`src/rtl/serial_adder_ctrl.sv`:
```
// serial_adder_ctrl: bit-serial WIDTH-bit adder with one full-adder cell
// and valid/ready handshakes on both the operand and result sides.
module serial_adder_ctrl #(
    parameter int WIDTH = 8
) (
    input  logic             clk,
    input  logic             rst,
    input  logic             in_valid,
    output logic             in_ready,
    input  logic [WIDTH-1:0] a,
    input  logic [WIDTH-1:0] b,
    input  logic             cin,
    output logic             out_valid,
    input  logic             out_ready,
    output logic [WIDTH-1:0] sum,
    output logic             cout
);
    localparam int CNT_W = $clog2(WIDTH);

    typedef enum logic [1:0] {IDLE, SHIFT, DONE} state_t;

    state_t           state_q, state_d;
    logic [CNT_W-1:0] cnt_q, cnt_d;
    logic             carry_q, carry_d;
    logic             cout_q, cout_d;
    logic [WIDTH-1:0] a_sh_q, a_sh_d;
    logic [WIDTH-1:0] b_sh_q, b_sh_d;
    logic [WIDTH-1:0] sum_sh_q, sum_sh_d;
    logic [WIDTH-1:0] sum_q, sum_d;
    logic             fa_s, fa_co;

    assign fa_s  = a_sh_q[0] ^ b_sh_q[0] ^ carry_q;
    assign fa_co = (a_sh_q[0] & b_sh_q[0]) | (carry_q & (a_sh_q[0] ^ b_sh_q[0]));

    assign in_ready  = state_q == IDLE;
    assign out_valid = state_q == DONE;
    assign sum       = sum_q;
    assign cout      = cout_q;

    // sum/cout are only written on the final bit so they hold the previous result while shifting
    always_comb begin
        state_d  = state_q;
        cnt_d    = cnt_q;
        carry_d  = carry_q;
        cout_d   = cout_q;
        a_sh_d   = a_sh_q;
        b_sh_d   = b_sh_q;
        sum_sh_d = sum_sh_q;
        sum_d    = sum_q;
        case (state_q)
            IDLE: begin
                if (in_valid) begin
                    state_d = SHIFT;
                    a_sh_d  = a;
                    b_sh_d  = b;
                    carry_d = cin;
                    cnt_d   = '0;
                end
            end
            SHIFT: begin
                a_sh_d   = a_sh_q >> 1;
                b_sh_d   = b_sh_q >> 1;
                sum_sh_d = {fa_s, sum_sh_q[WIDTH-1:1]};
                carry_d  = fa_co;
                cnt_d    = cnt_q + 1'b1;
                if (cnt_q == CNT_W'(WIDTH - 1)) begin
                    state_d = DONE;
                    sum_d   = {fa_s, sum_sh_q[WIDTH-1:1]};
                    cout_d  = fa_co;
                    cnt_d   = '0;
                end
            end
            DONE: begin
                if (out_ready) state_d = IDLE;
            end
            default: state_d = IDLE;
        endcase
    end

    always_ff @(posedge clk or posedge rst) begin
        if (rst) begin
            state_q  <= IDLE;
            cnt_q    <= '0;
            carry_q  <= 1'b0;
            cout_q   <= 1'b0;
            a_sh_q   <= '0;
            b_sh_q   <= '0;
            sum_sh_q <= '0;
            sum_q    <= '0;
        end else begin
            state_q  <= state_d;
            cnt_q    <= cnt_d;
            carry_q  <= carry_d;
            cout_q   <= cout_d;
            a_sh_q   <= a_sh_d;
            b_sh_q   <= b_sh_d;
            sum_sh_q <= sum_sh_d;
            sum_q    <= sum_d;
        end
    end
endmodule

```
`config.mk`:
```
export PLATFORM = asap7
export DESIGN_NAME = serial_adder_ctrl
export DESIGN_NICKNAME = d
export VERILOG_FILES = /design/src/rtl/serial_adder_ctrl.sv
export SDC_FILE = /design/constraint.sdc
export NUM_CORES = 1
export LEC_CHECK = 0
export BUFFER_PORTS_ARGS = -buffer_cell BUFx2_ASAP7_75t_R
export CAP_MARGIN = 20
export CORE_MARGIN = 0.75
export CORE_UTILIZATION = 40
export CORNER = TC
export DETAILED_ROUTE_END_ITERATION = 7
export GPL_TIMING_DRIVEN = 0
export PLACE_DENSITY_LB_ADDON = 0.3
export SYNTH_ARGS = -nofsm -noshare
export SYNTH_HDL_FRONTEND = slang
export SYNTH_SLANG_ARGS = --single-unit
export TNS_END_PERCENT = 100
```
`constraint.sdc`:
```
# times in ps, capacitances in fF
create_clock -name clk -period 270 [get_ports clk]
set_input_delay 13.5 -clock clk [delete_from_list [all_inputs] [get_ports clk]]
set_output_delay 13.5 -clock clk [all_outputs]
set_load 1 [all_outputs]
```
==> out/qor.txt, run 1 <==
status = finished clean
port bufs = 31
first-pass GRT wire length = 861 um
min cycle time layout = 247 ps
Simple-Gate Fraction of Synth Area = 14.1%
M3 wire length = 248 um
via count = 2028
Vias/cell = 5.83
crit-path most repeated cell = BUFx2
cells after synthesis = 189
CP Data Required Time = 257 ps
Starting Density = 41.5%
grt ovf = 0
final WL = 497 um
starting DRC count in detailed routing = 41
# clock sinks = 38
Site Rows = 30
share of post-route cells with drive strength above 1 = 37.8%
synthesized flop and latch total = 38
WL M2 = 194 um
hold_ws = 8.35 ps
root buffer cell = BUFx2
Synth Flop Type = DFFASRHQNx1
number of global-route vias before repair = 1958
Compound-Gate Fraction of Synth Area = 23.9%
most frequent cell after synthesis = DFFASRHQNx1
RSZ-0062 raised after global routing = false
first-pass iteration count of the detailed router = 2
WL per Instance = 1.43 um
area leader, netlist = DFFASRHQNx1
Fill cells = 402
final worst-path cycle share = 91.6%
Detailed Place HPWL = 359 um
Top Family by Delay on Critical Path = flip-flops
Core ar. = 67.4 um^2
power density cells = 25200 nW/um^2
fraction of the mapped netlist area in adder cells = 0.731%
XOR/XNOR share of the synthesized area = 0%
Worst VDD drop = 5040 uV
CP max stage cell = DFFASRHQNx1
endpoint class of the critical path = primary output
max cap viols = 0
Ant. Diodes = 0
final setup skew = 5.95 ps
DR WL M4 = 37 um
critical-path maximum fanout = 10
critical path class = reg2out
Leak Pwr = 24.1 nW
Yosys cell types = 22
YS warnings = 1
Bufs on Longest Clock Path = 2
fin. max-slew vios = 0
reg2reg path depth = 4
Post-synth top cells = 38 x DFFASRHQNx1, 33 x INVx1, 22 x AOI21x1
Max-slew headroom = 65.3%
top-area cell type share of the netlist area = 51.6%
Synth Cell Area = 27.9 um^2
remaining routing DRC violations = 0
main area contributors after synthesis = DFFASRHQNx1 52%, AOI21x1 9.2%, OA211x2 6.3%, INVx1 5.2%, OA21x2 5.1%
pin count of the biggest net entering global routing = 17
# setup viols final = 0
cts bufs inserted = 5
ANT nets after route = 0
critical path arrival = 234 ps
die width = 9.86 um
CTS H-tree lvls = 2
Syn-to-layout area delta = 29.9%
CP Cell Sequence = INVx1 > BUFx2 > AND2x2 > BUFx2
crit start category = flip-flop
post-synthesis sequential area ratio = 51.6%
CTS tree = built
main combinational cell family by area after synthesis = compound AO/OA/AOI/OAI gates
total buffers and inverters traversed by the critical path = 3
setup TNS = 0 ps
Hold Path Class = in2reg
worst skew pair latency = 54 ps
Final Hold Violating Endpoints = 0
# IOs = 32
Die Height = 9.86 um
Critical Path Max Stage Delay = 78 ps
Layout Nets = 309
Worst-Margin Slew = 111 ps
Hold Crit Depth = 5
Reg clk slew, reported paths = 37 ps
stages on the worst setup path = 4
maximum clock rate = 4040 MHz
Total Power = 0.000916 W
gr usage total = 6.78%
routability congestion estimate = 0.525
Die Area = 97.1 um^2
async set-reset flop share out of synthesis = 100%
Avg Cell Area, Syn = 0.148 um^2
placed cells by master (no fill, tap or decap), types with 3 or more instances in the layout:
cell type	count
BUFx2	61
DFFASRHQNx1	38
TIEHIx1	38
INVx1	33
AOI21x1	22
OR3x1	15
OA211x2	15
OA21x2	14
NAND2x1	11
AND3x1	9
BUFx3	5
OAI21x1	4
AND2x2	4
AO21x1	4
BUFx6f	3
timing repair:
action                                  CTS  global route
endpoints found under the hold margin    26             0
hold buffers                             19             0
setup buffers                             0             2
endpoints found under the setup margin    0             1
resized for setup                         0             0
final timing paths:
kind / to / start / slack [ps]
max reg2reg: sum[0] / cnt_q[1] / 23
min: b_sh_q[3] / b[3] / 8
max: out_valid / state_q[1] / 23
min reg2reg: b_sh_q[6] / b_sh_q[6] / 55
max in group asynchronous: b_sh_q[7] / rst / 176
min in group asynchronous: cnt_q[1] / rst / 12
metal layers:
metal	track usage [%]	up-vias	part of all wire (%)
M7	0	-	0
M1	-	779	-
M6	0	0	0
M4	1.92	24	7.4
M5	2.31	0	3.2
M3	13.3	97	50
M2	15.7	1128	39
final cells by class:
cell class,instances,area [um^2],share of cell area [%]
multi-input combinational,105,10.8,29.8
buffer,11,1.18,3.25
clock buffer,8,0.816,2.25
inverter,34,1.50,4.14
tie,38,1.66,4.58
sequential,38,14.4,39.7
tap,60,1.75,4.82
timing repair buffer,54,4.17,11.5
power breakdown:
group          total [W]  internal, W  switching [W]
Sequential      0.000346     0.000286      0.0000600
Combinational   0.000466     0.000243       0.000223
Clock           0.000104    0.0000503      0.0000541
Total           0.000916     0.000579       0.000337
worst min-delay path, delay by kind of cell:
kind / cells / cell delay, ps
buffers and inverters: 3 / 38
AO/OA/AOI/OAI: 2 / 32
cells by family after synthesis:
| group | after synthesis |
|---|---|
| adder cells (fa/ha/maj) | 1 |
| AND/OR/NAND/NOR | 44 |
| AO/OA/AOI/OAI | 60 |
| buffers and inverters | 45 |
| flip-flops | 38 |
| other | 1 |
stage by stage:
step	cell area (um^2)	cells	worst slack, ps	utilization [%]
final	36.3	348	22.7	53.9
after global routing	36.3	348	11.0	53.9
after CTS	36.1	346	11.9	53.6
after detailed placement	33.9	319	30.2	50.3
after global placement	33.6	317	31.2	49.8
after floorplan	29.6	226	41.1	-
state kept, by name, summed over array words and instances (netlist names):
signal    count
a_sh_q        8
b_sh_q        8
carry_q       1
cnt_q         3
cout          1
state_q       2
sum           8
sum_sh_q      7
No activity file was read; power rests on OpenSTA's default activity.
==> run 2, diff against run 1 <==
Settings changed: CORE_UTILIZATION 40 to 55.
==> run 2 against run 1 <==
Net effect: cell count decreased by 2.9%; first-iteration DRC count is 41% lower; die area shrank 23%; total power decreased by 0.62%; clock skew decreased by 1.2 ps; critical path type unchanged; critical endpoint unchanged.
==> out/qor.txt, run 2 (synthesized netlist as in run 1, its figures left out) <==
Die Height = 8.63 um (-12%)
via count = 2029 (+0.049%)
Worst Min Path Start = b[6]
pin count of the biggest net entering global routing = 15 (-2)
Vias/cell = 6.00 (+3.0%)
RR Startpoint = state_q[0]
cts bufs inserted = 5 (unchanged)
commonest non-fill, non-tap cells in the layout = 61 x BUFx2, 38 x DFFASRHQNx1, 38 x TIEHIx1, 33 x INVx1, 22 x AOI21x1
share of post-route cells with drive strength above 1 = 37.4% (-0.43 points)
Worst VDD drop = 5150 uV (+2.4%)
Starting Density = 56.3% (+15 points)
r2r endpoint = b_sh_q[0]
critical path class = reg2out
Layout Nets = 307 (-0.65%)
first-pass GRT wire length = 831 um (-3.5%)
number of global-route vias before repair = 1886 (-3.7%)
worst skew pair latency = 53 ps (about the same)
CP Data Required Time = 257 ps (about the same)
most common cell after layout, fill and taps aside = BUFx2
# IOs = 32 (unchanged)
Ant. Diodes = 0 (unchanged)
WHS Endpoint = b_sh_q[6]
final setup skew = 4.72 ps (-1.23 ps)
Bufs on Longest Clock Path = 2 (unchanged)
RSZ-0062 raised after global routing = false
CTS H-tree lvls = 2 (unchanged)
min cycle time layout = 256 ps (+8.85 ps)
FF-to-FF setup slack = 25 ps (+2 ps)
reg2reg path depth = 6 (+2)
max cap viols = 0 (unchanged)
port bufs = 31 (unchanged)
CTS tree = built
Syn-to-layout area delta = 28.2%
Detailed Place HPWL = 335 um (-6.6%)
starting DRC count in detailed routing = 24 (-41%)
Hold Path Class = in2reg
post-CTS setup buffer count = 0 (unchanged)
routability congestion estimate = 0.533 (+1.7%)
Die Area = 74.4 um^2 (-23%)
gr usage total = 8.64% (+1.9 points)
Final Hold Violating Endpoints = 0 (unchanged)
Site Rows = 26 (-13%)
remaining routing DRC violations = 0 (unchanged)
crit start category = flip-flop
status = finished clean
power density cells = 25400 nW/um^2 (+0.67%)
# clock sinks = 38 (unchanged)
Worst-Margin Slew = 131 ps (+20.0 ps)
Max-slew headroom = 59.0% (-6.2 points)
Final Util = 72.1% (+18 points)
first-pass iteration count of the detailed router = 4 (+2)
Leak Pwr = 23.6 nW (-2.0%)
critical path arrival = 243 ps (+9 ps)
# setup viols final = 0 (unchanged)
Reg clk slew, reported paths = 35 ps (-2 ps)
endpoint class of the critical path = primary output
ANT nets after route = 0 (unchanged)
root buffer cell = BUFx2
critical-path maximum fanout = 10 (unchanged)
final worst-path cycle share = 94.9% (+3.3 points)
maximum clock rate = 3900 MHz (-3.5%)
Core ar. = 49.7 um^2 (-26%)
final WL = 482 um (-3.0%)
grt ovf = 0 (unchanged)
die width = 8.63 um (-12%)
setup TNS = 0 ps (unchanged)
WL per Instance = 1.43 um (-0.15%)
fin. max-slew vios = 0 (unchanged)
Hold Crit Depth = 5 (unchanged)
-- run 2: cell count changes in the layout (fill, tap and decap cells not counted), sizes merged --
cell,before,now
BUF,73,71
-- run 2: repair_timing --
action                                 4_1_cts  5_1_grt
gates resized for setup                      0        0
endpoints found under the hold margin       28        0
hold buffers                                19        0
-- run 2: routing by layer --
| layer | vias to the layer above | global-route usage (%) | wire, um |
|---|---|---|---|
| M5 | 0 | 4.47 | 27 |
| M1 | 775 | - | - |
| M6 | 0 | 0 | 0 |
| M7 | - | 0 | 0 |
| M2 | 1100 | 20.3 | 186 |
| M3 | 125 | 16.1 | 229 |
| M4 | 29 | 1.74 | 38 |
-- run 2: worst max path at each step --
stage          slack, ps   endpoint  startpoint  depth (start not counted)
2_1_floorplan         41  a_sh_q[2]  state_q[1]                          5
6_report              14  out_valid  state_q[1]                          4
5_1_grt                5  out_valid  state_q[1]                          4
4_1_cts               11  out_valid  state_q[1]                          4
3_3_place_gp          32  a_sh_q[4]  state_q[1]                          5
3_5_place_dp          29  a_sh_q[4]  state_q[1]                          5
-- run 2: critical path: stages (launching register included) --
cell	delay, ps
DFFASRHQNx1	85
INVx1	22
BUFx2	36
AND2x2	28
BUFx2	19
-- run 2: stage by stage --
| stage | hold WS [ps] | std cells | cell area (um^2) | setup WS (ps) | power, W |
|---|---|---|---|---|---|
| final | 9.44 | 338 | 35.8 | 13.9 | 0.000911 |
| after global routing | 7.12 | 338 | 35.8 | 4.61 | 0.000948 |
| after CTS | 8.86 | 338 | 35.8 | 10.8 | 0.000912 |
| after detailed placement | 45.5 | 311 | 33.6 | 28.8 | 0.000807 |
| after global placement | 45.0 | 309 | 33.3 | 32.2 | 0.000799 |
| after floorplan | 29.0 | 226 | 29.6 | 41.1 | 0.000739 |
-- run 2: cell type report --
cell class | instances | area (um^2)
flip-flops and latches | 38 | 14.4
fillers | 276 | 13.8
multi-input cells | 105 | 10.8
repair buffers | 52 | 3.94
tie cells | 38 | 1.66
well taps | 52 | 1.52
inverters | 34 | 1.50
plain buffers | 11 | 1.18
clock buffers | 8 | 0.816
-- run 2: where the power goes --
part | switching [W] | internal, W | total, W | leakage (nW)
Sequential | 0.0000615 | 0.000286 | 0.000348 | 6.85
Combinational | 0.000220 | 0.000239 | 0.000460 | 15.8
Clock | 0.0000529 | 0.0000502 | 0.000103 | 0.955
